## config.mk

```make
export PLATFORM = ihp-sg13g2
export DESIGN_NAME = instr_fetch_unit_flat
export DESIGN_NICKNAME = d
export VERILOG_FILES = /design/src/rtl/instr_fetch_unit_if.sv /design/src/rtl/instr_fetch_unit.sv /design/src/flat_wrapper.sv
export SDC_FILE = /design/constraint.sdc
export NUM_CORES = 1
export LEC_CHECK = 0
export BUFFER_PORTS_ARGS = -buffer_cell sg13g2_buf_4
export CAP_MARGIN = 20
export CORE_ASPECT_RATIO = 1.4
export CORE_MARGIN = 20
export CORE_UTILIZATION = 35
export DETAILED_ROUTE_END_ITERATION = 6
export GPL_ROUTABILITY_DRIVEN = 0
export PLACE_DENSITY_LB_ADDON = 0.2
export SYNTH_ARGS = -nofsm -noshare
export SYNTH_HDL_FRONTEND = slang
export SYNTH_SLANG_ARGS = --single-unit
```

## constraint.sdc

```tcl
create_clock -name clk -period 1.4 [get_ports clk]
set_clock_uncertainty 0.05 [all_clocks]
set_input_delay 0.42 -clock clk [delete_from_list [all_inputs] [get_ports clk]]
set_output_delay 0.42 -clock clk [all_outputs]
set_load 0.03 [all_outputs]
```

## src/rtl/instr_fetch_unit_if.sv

```systemverilog
// Fetch-unit bus bundle: instruction-memory read port, redirect, fetch gate and decode handshake.
interface instr_fetch_unit_if #(
    parameter int unsigned ADDR_W = 7,
    parameter int unsigned DATA_W = 32
);
    logic              fetch_en;
    logic [ADDR_W-1:0] r_addr_imem;
    logic [DATA_W-1:0] r_data_imem;
    logic              redirect_valid;
    logic [ADDR_W-1:0] redirect_pc;
    logic              out_valid;
    logic              out_ready;
    logic [DATA_W-1:0] out_instr;
    logic [ADDR_W-1:0] out_pc;

    // Fetch unit side
    modport master (
        input  fetch_en,
        output r_addr_imem,
        input  r_data_imem,
        input  redirect_valid,
        input  redirect_pc,
        output out_valid,
        input  out_ready,
        output out_instr,
        output out_pc
    );

    // Environment side: memory, branch unit and decode
    modport slave (
        output fetch_en,
        input  r_addr_imem,
        output r_data_imem,
        output redirect_valid,
        output redirect_pc,
        input  out_valid,
        output out_ready,
        input  out_instr,
        input  out_pc
    );
endinterface

```

## src/rtl/instr_fetch_unit.sv

```systemverilog
// Instruction fetch stage: owns the PC, reads combinational instruction memory,
// buffers {pc, instr} in a small queue and hands it to decode over valid/ready.
module instr_fetch_unit #(
    parameter int unsigned ADDR_W      = 7,
    parameter int unsigned DATA_W      = 32,
    parameter int unsigned RESET_PC    = 0,
    parameter int unsigned QUEUE_DEPTH = 2
) (
    input logic                  clk,
    input logic                  rst,
    instr_fetch_unit_if.master   bus
);
    localparam int unsigned PTR_W = $clog2(QUEUE_DEPTH);
    localparam int unsigned CNT_W = $clog2(QUEUE_DEPTH + 1);
    localparam logic [CNT_W-1:0]  DEPTH_C = CNT_W'(QUEUE_DEPTH);
    localparam logic [ADDR_W-1:0] RST_PC_C = ADDR_W'(RESET_PC);

    typedef struct packed {
        logic [ADDR_W-1:0] pc;
        logic [DATA_W-1:0] instr;
    } entry_t;

    logic [ADDR_W-1:0] pc_q, pc_d;
    logic [CNT_W-1:0]  count_q, count_d;
    logic [PTR_W-1:0]  wr_ptr_q, wr_ptr_d;
    logic [PTR_W-1:0]  rd_ptr_q, rd_ptr_d;
    entry_t            queue_q [QUEUE_DEPTH];
    entry_t            queue_d [QUEUE_DEPTH];

    logic head_valid_c;
    logic deq_c;
    logic enq_c;
    logic unused_redirect_lsb;

    // Low target bits are forced to zero, so they never reach the PC
    assign unused_redirect_lsb = ^bus.redirect_pc[1:0];

    // Handshake qualifiers for this cycle
    assign head_valid_c = (count_q != '0);
    assign deq_c        = head_valid_c & bus.out_ready;
    assign enq_c        = bus.fetch_en & ~bus.redirect_valid & ((count_q < DEPTH_C) | deq_c);

    // Next-state: redirect flushes and retargets, otherwise push/pop the queue
    always_comb begin
        pc_d     = pc_q;
        count_d  = count_q;
        wr_ptr_d = wr_ptr_q;
        rd_ptr_d = rd_ptr_q;
        queue_d  = queue_q;

        if (bus.redirect_valid) begin
            pc_d     = {bus.redirect_pc[ADDR_W-1:2], 2'b00};
            count_d  = '0;
            wr_ptr_d = '0;
            rd_ptr_d = '0;
        end else begin
            if (enq_c) begin
                queue_d[wr_ptr_q] = '{pc: pc_q, instr: bus.r_data_imem};
                wr_ptr_d          = wr_ptr_q + PTR_W'(1);
                pc_d              = pc_q + ADDR_W'(4);
            end
            if (deq_c) begin
                rd_ptr_d = rd_ptr_q + PTR_W'(1);
            end
            count_d = count_q + CNT_W'(enq_c) - CNT_W'(deq_c);
        end
    end

    // State registers; queue payload needs no reset since count gates it
    always_ff @(posedge clk) begin
        if (rst) begin
            pc_q     <= RST_PC_C;
            count_q  <= '0;
            wr_ptr_q <= '0;
            rd_ptr_q <= '0;
        end else begin
            pc_q     <= pc_d;
            count_q  <= count_d;
            wr_ptr_q <= wr_ptr_d;
            rd_ptr_q <= rd_ptr_d;
        end
    end

    // Queue storage
    always_ff @(posedge clk) begin
        queue_q <= queue_d;
    end

    // Outputs come straight from flops; empty queue presents zeros
    assign bus.r_addr_imem = pc_q;
    assign bus.out_valid   = head_valid_c;
    assign bus.out_pc      = head_valid_c ? queue_q[rd_ptr_q].pc    : '0;
    assign bus.out_instr   = head_valid_c ? queue_q[rd_ptr_q].instr : '0;
endmodule

```

## src/flat_wrapper.sv

```systemverilog
// flat-port wrapper written by rule: the top's interface ports become plain ports
module instr_fetch_unit_flat 
#(
    parameter int unsigned ADDR_W      = 7,
    parameter int unsigned DATA_W      = 32,
    parameter int unsigned RESET_PC    = 0,
    parameter int unsigned QUEUE_DEPTH = 2
)
  (clk, rst, bus_fetch_en, bus_r_addr_imem, bus_r_data_imem, bus_redirect_valid, bus_redirect_pc, bus_out_valid, bus_out_ready, bus_out_instr, bus_out_pc);
  instr_fetch_unit_if #(.ADDR_W(ADDR_W), .DATA_W(DATA_W)) bus_i ();
  input logic clk;
  input logic rst;
  input wire logic [$bits(bus_i.fetch_en)-1:0] bus_fetch_en;
  output wire logic [$bits(bus_i.r_addr_imem)-1:0] bus_r_addr_imem;
  input wire logic [$bits(bus_i.r_data_imem)-1:0] bus_r_data_imem;
  input wire logic [$bits(bus_i.redirect_valid)-1:0] bus_redirect_valid;
  input wire logic [$bits(bus_i.redirect_pc)-1:0] bus_redirect_pc;
  output wire logic [$bits(bus_i.out_valid)-1:0] bus_out_valid;
  input wire logic [$bits(bus_i.out_ready)-1:0] bus_out_ready;
  output wire logic [$bits(bus_i.out_instr)-1:0] bus_out_instr;
  output wire logic [$bits(bus_i.out_pc)-1:0] bus_out_pc;
  assign bus_i.fetch_en = bus_fetch_en;
  assign bus_r_addr_imem = bus_i.r_addr_imem;
  assign bus_i.r_data_imem = bus_r_data_imem;
  assign bus_i.redirect_valid = bus_redirect_valid;
  assign bus_i.redirect_pc = bus_redirect_pc;
  assign bus_out_valid = bus_i.out_valid;
  assign bus_i.out_ready = bus_out_ready;
  assign bus_out_instr = bus_i.out_instr;
  assign bus_out_pc = bus_i.out_pc;
  instr_fetch_unit #(.ADDR_W(ADDR_W), .DATA_W(DATA_W), .RESET_PC(RESET_PC), .QUEUE_DEPTH(QUEUE_DEPTH)) u_core (.clk(clk), .rst(rst), .bus(bus_i));
endmodule
```

Word-level counts from Yosys, hierarchy flattened
Cells that the tools add are included.
{ "word_totals": {"regBits": 89, "latch_bits": 0, "ramBits": 0, "rom_bits": 0, "in_bits": 44, "out_inout_bits": 47, "wordCells": 40, "n_memories": 0} }
{ "classes": {"add_sub_neg": 5, "n_mul": 0, "div_mod_pow": 0, "order_cmp": 4, "eq_ne": 0, "shifts": 0, "mux": 10, "n_bitwise": 7, "n_reduce_logical": 5} }
{ "op_table": {"columns": ["op", "n"], "rows": [
  ["2-to-1 mux 39 bit", 4],
  ["bitwise mux 78 bit", 1],
  ["demux 39 bit (select 1 bit)", 1],
  ["2-to-1 mux 32 bit", 1],
  ["2-to-1 mux 7 bit", 3],
  ["adder 7 x 3 -> 7 bit, second input constant", 1],
  ["greater-or-equal comparator 2 bit, second input constant", 2],
  ["NOT 1 -> 2 bit", 2],
  ["nonzero test 2 bit", 2],
  ["bitwise AND 1 bit", 3],
  ["adder 1 bit, second input constant", 2],
  ["adder 2 x 1 -> 2 bit", 1],
  ["less-than comparator 2 x 1 -> 1 bit, second input constant", 1],
  ["less-than comparator 2 bit, second input constant", 1],
  ["AND reduction 2 bit", 1],
  ["OR reduction 2 bit", 1],
  ["subtractor 2 x 1 -> 2 bit", 1],
  ["logical AND 1 bit", 1],
  ["NOT 1 bit", 1],
  ["OR 1 bit", 1]
]} }

Depth between registers and ports, before layout
Gate-level depths: netlist of run 1.
{ "depth": {"depth_word": 6, "ltp_mapped": 6, "mapped_depth_nobuf": 5} }

Worst setup path after synthesis of run 1
Ideal clock, no wire load.
{ "synth_timing": {"path_kind": "flip-flop to output port", "from": "reg u_core.count_q[1]", "to": "out bus_out_instr[10]", "arrival_time_ns": 0.813, "t_required_ns": 0.930, "slack_ns": 0.117, "path_stages_with_launch": 5, "cell_sequence": "dfrbpq_1 -> nor2_1 -> buf_1 -> buf_1 -> a21oi_1"} }
{ "synth_between": {"elab_chain_len": 2} }
{ "synth_lines": {"columns": ["item", "line_no", "text"], "rows": [
  ["start, declared", "instr_fetch_unit.sv:24", "logic [CNT_W-1:0] count_q, count_d;"],
  ["start signal, assigned", "instr_fetch_unit.sv:78", "count_q <= count_d;"],
  ["nonzero test 2 bit", "instr_fetch_unit.sv:39", "assign head_valid_c = (count_q != '0);"],
  ["2-to-1 mux 32 bit", "instr_fetch_unit.sv:93", "assign bus.out_instr = head_valid_c ? queue_q[rd_ptr_q].instr : '0;"],
  ["end, declared", "flat_wrapper.sv:20", "output wire logic [$bits(bus_i.out_instr)-1:0] bus_out_instr;"]
]} }
Every way passes these cells.

Worst setup path in the final report of run 1
{ "layout_timing": {"from": "reg u_core.rd_ptr_q", "to": "out bus_out_instr[20]"} }
{ "layout_between": {"elab_chain_len": 5} }
{ "layout_lines": {"columns": ["item", "line_no", "text"], "rows": [
  ["start, declared", "instr_fetch_unit.sv:26", "logic [PTR_W-1:0] rd_ptr_q, rd_ptr_d;"],
  ["start signal, assigned", "instr_fetch_unit.sv:80", "rd_ptr_q <= rd_ptr_d;"],
  ["NOT 1 -> 2 bit (implied by the code)", "instr_fetch_unit.sv:93", null],
  ["2-to-1 mux 39 bit (3 in a row)", null, null],
  ["2-to-1 mux 32 bit", "instr_fetch_unit.sv:93", null]
]} }
Every way passes these cells. The select of a mux whose other input is x is not followed.

==> impl_metrics.py, run 1 <==
metrics = {
    "logic_synthesis": {
        "netlist_area_um2": 7267,
        "ys_ff_latch": 83,
        "yosysSeqAreaShare_pct": 55.96,
        "yosysWarnings": 1,
        "netlist_instances": 343,
        "synth_xor_area_share_pct": 1.398,
        "synth_cell_types": 25,
        "synth_comb_area_leader": "multiplexers",
        "synth_compound_area_share_pct": 6.516,
        "synthSimpleGateAreaFrac_pct": 10.71,
        "synth_mux_area_share_pct": 19.65,
        "synth.avg_cell_area_um2": 21.19,
    },
    "place": {
        "io_buffers": 84,
        "pre_cts_ws_ps": 11.07,
        "dp_hpwl_mm": 10.51,
        "placed_area_um2": 9268,
    },
    "pwr": {
        "peakVddDrop_uv": 10170,
        "p_leak_nw": 677.9,
        "p_per_area_nw_per_um2": 659.7,
    },
    "worst_setup_path": {
        "cp-start-kind": "register",
        "crit_family": "buffers and inverters",
        "critical_path_arrival_ps": 990,
        "cp_num_cells": 5,
        "path_cells": "buf_8 > buf_8 > nand2b_1 > a21oi_2 > buf_8",
        "worstPathMaxFanout": 8,
        "critical_path_class": "reg2out",
        "cp.required_ps": 930,
        "path_buf_inv": 3,
        "ff2ff_path_depth": 7,
        "crit_path_end_kind": "primary output",
        "cpMostUsedCell": "buf_8",
        "worst_path_largest_cell_delay_ps": 220,
        "cpMaxStageDelayCell": "dfrbpq_2",
    },
    "timing": {
        "setup_violations": 36,
        "hold_ws_ps": 236.0,
        "drv_fanout": 1,
        "post-route-min-period_ps": 1463,
        "drv_slew": 0,
        "post-route-period-util_pct": 104.5,
        "max_freq_mhz": 683.4,
        "worst_pin_slew_ps": 190.8,
        "rsz0062_at_grt": "true",
        "setup_ws_ps": -63.35,
        "slew_headroom_pct": 92.39,
        "fin_setup_tns_ps": -1227,
        "hold_viol_final": 0,
    },
    "floorplan": {
        "dieWidth_um": 161.8,
        "start_util_pct": 35.98,
        "die_y_um": 210.5,
        "pin_count": 91,
        "nWellTaps": 0,
        "row_count": 44,
        "fp.coreArea_um2": 20200,
        "dieArea_um2": 34050,
    },
    "drt": {
        "ant_nets": 0,
        "firstDrtPassIters": 4,
        "wl_per_cell_um": 24.10,
        "drtIter0Drc": 76,
        "vias": 2816,
        "avgViaCountPerCell": 4.923,
        "drc": 0,
        "wl_metal4_um": 91,
        "wl_metal2_mm": 8.186,
        "route.metal3.wl_mm": 5.507,
        "routed_wl_mm": 13.79,
    },
    "final_layout": {
        "drive_above_1_share_pct": 38.64,
        "final_common_cell": "tiehi",
        "syn_to_final_growth_pct": 53.16,
        "final_util_pct": 55.10,
        "antenna-diode-count": 0,
        "nNetsFinal": 605,
        "design_area_um2": 11130,
        "final_cell_mix": "tiehi, dfrbpq_1, buf_8",
    },
    "clocking": {
        "clk_pin_slew_worst_paths_ps": 30,
        "cts_tree": "done",
        "cts_max_level": 4,
        "insertion_delay_ps": 290,
        "clock_path_buffers": 2,
        "cts_buffers": 17,
        "clockRootBuffer": "buf_8",
        "cts_num_sinks": 83,
    },
    "global_routing": {
        "grt_max_degree": 17,
        "grt_pass1_vias": 3130,
        "grt-ovfl-total": 0,
        "grt_first_pass_wirelength_mm": 21.17,
        "antenna_found_initial": 0,
        "grt_util_all_layers_pct": 5.574,
    },
    "outcome": {
        "status": "finished, violations left",
        "violations": "fanout limit, setup timing",
    },
    "min_path": {
        "hold_path_depth": 2,
        "worstHoldPathType": "in2reg",
    },
    "flow_run": {
        "max_cap_violations": 0,
    },
}
worst register-to-register path, stage delays in order (launching register included):
cell	delay, ps
dfrbpq_2	190
buf_1	100
inv_4	30
o21ai_1	160
or3_1	170
buf_8	120
buf_8	100
mux2_2	180
final cells by class:
class / count / area, µm²
Clock buffer: 17 / 749.3
Clock inverter: 13 / 70.76
Fill cell: 1094 / 9068
Inverter: 7 / 48.99
Multi-Input combinational cell: 227 / 2996
Sequential cell: 83 / 4072
Tie cell: 87 / 631.4
Timing Repair Buffer: 138 / 2562
kinds of logic (layout without fill, tap and decap cells):
family	count (synthesis)	count (layout)
AO/OA/AOI/OAI	52	52
XOR/XNOR	7	7
buffers and inverters	31	175
flip-flops	83	83
multiplexers	75	75
other	2	87
AND/OR/NAND/NOR	93	93
state kept, by name, indices dropped and copies added, names as in the netlist:
signal,flops
u_core.wr_ptr_q,1
u_core.bus.r_addr_imem,5
u_core.count_q,2
u_core.queue_q,74
u_core.rd_ptr_q,1
per-layer routing:
layer / part of all wire (%) / GRT usage (%) / up-vias
Metal1: - / - / 1593
Metal2: 59 / 14.98 / 1211
Metal3: 40 / 8.088 / 12
Metal4: 0.66 / 0 / 0
Metal5: 0 / 0 / -
where the power goes:
group / switching, W / internal [W]
combinational: 0.000320 / 0.000554
clock: 0.000768 / 0.00174
sequential: 0.000163 / 0.00380
final timing paths:
path / startpoint / to / slack (ps)
worst max-delay path: u_core.rd_ptr_q / bus_out_instr[20] / -60
worst min-delay path: rst / u_core.rd_ptr_q / 240
worst max register to register: u_core.count_q[1] / u_core.queue_q[6] / 180
worst min register to register: u_core.queue_q[48] / u_core.queue_q[48] / 260
synth_stat cells:
cell | n | area share (%)
xnor2_1 | 4 | 0.80
dfrbpq_1 | 83 | 56
nor2b_1 | 2 | 0.25
buf_8 | 4 | 1.3
a22oi_1 | 1 | 0.15
inv_1 | 6 | 0.45
inv_4 | 1 | 0.15
nor3_1 | 7 | 0.87
tiehi | 1 | 0.10
buf_1 | 16 | 1.6
mux2_1 | 38 | 9.5
buf_16 | 3 | 1.9
nand2b_1 | 39 | 4.9
nand3b_1 | 1 | 0.17
o21ai_1 | 8 | 1.0
a21oi_1 | 43 | 5.4
mux2_2 | 37 | 10
buf_4 | 1 | 0.20
tielo | 1 | 0.10
xor2_1 | 3 | 0.60
or3_1 | 1 | 0.17
nor2_1 | 1 | 0.10
nand2_1 | 40 | 4.0
nand3_1 | 1 | 0.12
nor4_1 | 1 | 0.15
metrics by stage:
stage	cells	total power, W
finish	572	0.007343
global route	572	0.007585
CTS	569	0.007371
detailed placement	527	0.004742
global placement	527	0.004712
floorplan	428	0.004465
timing repair:
action / CTS / global route
resized for setup: 109 / 21
hold buffers: 0 / 0
setup buffers: 12 / 3
endpoints found under the setup margin: 38 / 38
pin swaps: 37 / 4
hold endpoints to repair: 0 / 0
(Power assumes the default switching activity.)
==> run 2: changes to the inputs <==
Settings changed: SETUP_SLACK_MARGIN set to 0.1.
==> run 2 against run 1 <==
  * The run still ends with fanout limit, setup timing unresolved
  * Register-to-register slack about the same
  * Cell count increased by 0.17%
  * Die area unchanged
  * Routed wire length up 0.17%
==> impl_metrics.py, run 2 (synthesized netlist as in run 1, its figures left out) <==
metrics = {
    "floorplan": {
        "dieArea_um2": 34050,
        "dieWidth_um": 161.8,
        "nWellTaps": 0,
        "row_count": 44,
        "fp.coreArea_um2": 20200,
        "start_util_pct": 35.98,
        "pin_count": 91,
        "die_y_um": 210.5,
    },
    "global_routing": {
        "grt_max_degree": 17,
        "grt-ovfl-total": 0,
        "grt_first_pass_wirelength_mm": 21.35,
        "grt_util_all_layers_pct": 5.609,
        "grt_pass1_vias": 3146,
        "antenna_found_initial": 0,
    },
    "outcome": {
        "status": "finished, violations left",
        "violations": "fanout limit, setup timing",
    },
    "worst_setup_path": {
        "cp.required_ps": 930,
        "worstPathMaxFanout": 6,
        "cp-start-kind": "register",
        "critical_path_arrival_ps": 990,
        "crit_path_end_kind": "primary output",
        "critical_path_class": "reg2out",
    },
    "pwr": {
        "internal_power_w": 0.006099,
        "clkPwrFrac_pct": 34.0,
        "seqPwrFrac_pct": 53.9,
        "sw_frac_of_total_pct": 17.01,
        "p_per_area_nw_per_um2": 656.1,
        "combinationalPowerShare_pct": 12.0,
        "power.switching_w": 0.001250,
        "peakVddDrop_uv": 10170,
        "fin_total_pwr_w": 0.007350,
        "p_leak_nw": 676.2,
    },
    "place": {
        "io_buffers": 84,
        "placed_cells": 527,
        "dp_hpwl_mm": 10.51,
    },
    "drt": {
        "routed_wl_mm": 13.81,
        "route.metal3.wl_mm": 5.508,
        "drc": 0,
        "firstDrtPassIters": 4,
        "drtIter0Drc": 71,
        "ant_nets": 0,
        "avgViaCountPerCell": 4.906,
        "wl_metal4_um": 30,
        "wl_per_cell_um": 24.10,
        "vias": 2811,
        "wl_metal2_mm": 8.270,
    },
    "clocking": {
        "cts_tree": "done",
        "cts_buffers": 17,
        "clock_path_buffers": 2,
        "cts_max_level": 4,
        "cts_num_sinks": 83,
        "clk_pin_slew_worst_paths_ps": 30,
        "clockRootBuffer": "buf_8",
        "cts_hold_repair.buffers": 0,
        "insertion_delay_ps": 290,
    },
    "final_layout": {
        "final_util_pct": 55.46,
        "nNetsFinal": 606,
        "largest_register_ffs": 74,
        "syn_to_final_growth_pct": 54.16,
        "top_register": "u_core.queue_q",
        "antenna-diode-count": 0,
        "drive_above_1_share_pct": 38.57,
        "fill_cells": 1087,
        "final_cell_mix": "tiehi, dfrbpq_1, buf_8",
        "final_common_cell": "tiehi",
        "final_cells": 573,
    },
    "timing": {
        "drv_slew": 0,
        "hold_viol_final": 0,
        "rsz0062_at_grt": "true",
        "fin_setup_tns_ps": -1032,
        "worst_pin_slew_ps": 190.3,
        "slew_headroom_pct": 92.41,
        "post-route-period-util_pct": 104.1,
        "max_freq_mhz": 685.9,
        "setup_violations": 35,
        "drv_fanout": 1,
        "post-route-min-period_ps": 1458,
        "setup_ws_ps": -58.03,
    },
    "min_path": {
        "worstHoldPathType": "in2reg",
    },
    "flow_run": {
        "max_cap_violations": 0,
    },
}
## run 2: path summary, 6_finish.rpt
check	from	slack (ps)	to	depth (start not counted)
worst max register to register	u_core.count_q[1]	180	u_core.queue_q[6]	7
worst min-delay path	rst	240	u_core.rd_ptr_q	2
worst max-delay path	u_core.rd_ptr_q	-60	bus_out_instr[7]	5
worst min register to register	u_core.queue_q[48]	260	u_core.queue_q[48]	1
## run 2: stage by stage
step / setup WS (ps) / hold slack, ps / area [µm²]
CTS: -76.68 / 220.0 / 11030
global route: -122.9 / 218.0 / 11200
global placement: 21.07 / 258.1 / 9268
finish: -58.03 / 235.7 / 11200
detailed placement: 11.07 / 259.7 / 9268
floorplan: 117.2 / 249.2 / 7884
## run 2: per-layer routing
layer | global-route usage [%] | vias to the layer above | part of all wire, %
Metal1 | - | 1598 | -
Metal2 | 15.11 | 1206 | 60
Metal3 | 8.109 | 7 | 40
Metal4 | 0 | 0 | 0.22
Metal5 | 0 | - | 0
## run 2: what timing repair did
action / CTS / global route
pin swaps: 37 / 4
gates resized for setup: 117 / 17
setup endpoints to repair: 38 / 38
endpoints found under the hold margin: 0 / 0
setup buffers: 12 / 4
## run 2: worst max-delay path, cell delays in order (launching register included)
cell	delay, ps
dfrbpq_2	210
buf_8	100
buf_8	80
nand2b_1	90
a21oi_2	110
buf_8	110
## run 2: cell type report
class	instances	area (µm²)	area share, %
timing repair buffer	139	2627	23.45
multi-input combinational	227	2996	26.74
clock buffer	17	749.3	6.689
tie	87	631.4	5.637
clock inverter	13	70.76	0.6317
inverter	7	56.25	0.5021
sequential	83	4072	36.35
## run 2: power groups by stage
stage | logic (W) | clock network, W | registers, W
floorplan | 0.000523 | 0 | 0.00394
CTS | 0.000868 | 0.00255 | 0.00397
global placement | 0.000738 | 0 | 0.00397
finish | 0.000885 | 0.00250 | 0.00396
detailed placement | 0.000751 | 0 | 0.00399
global route | 0.000955 | 0.00263 | 0.00401
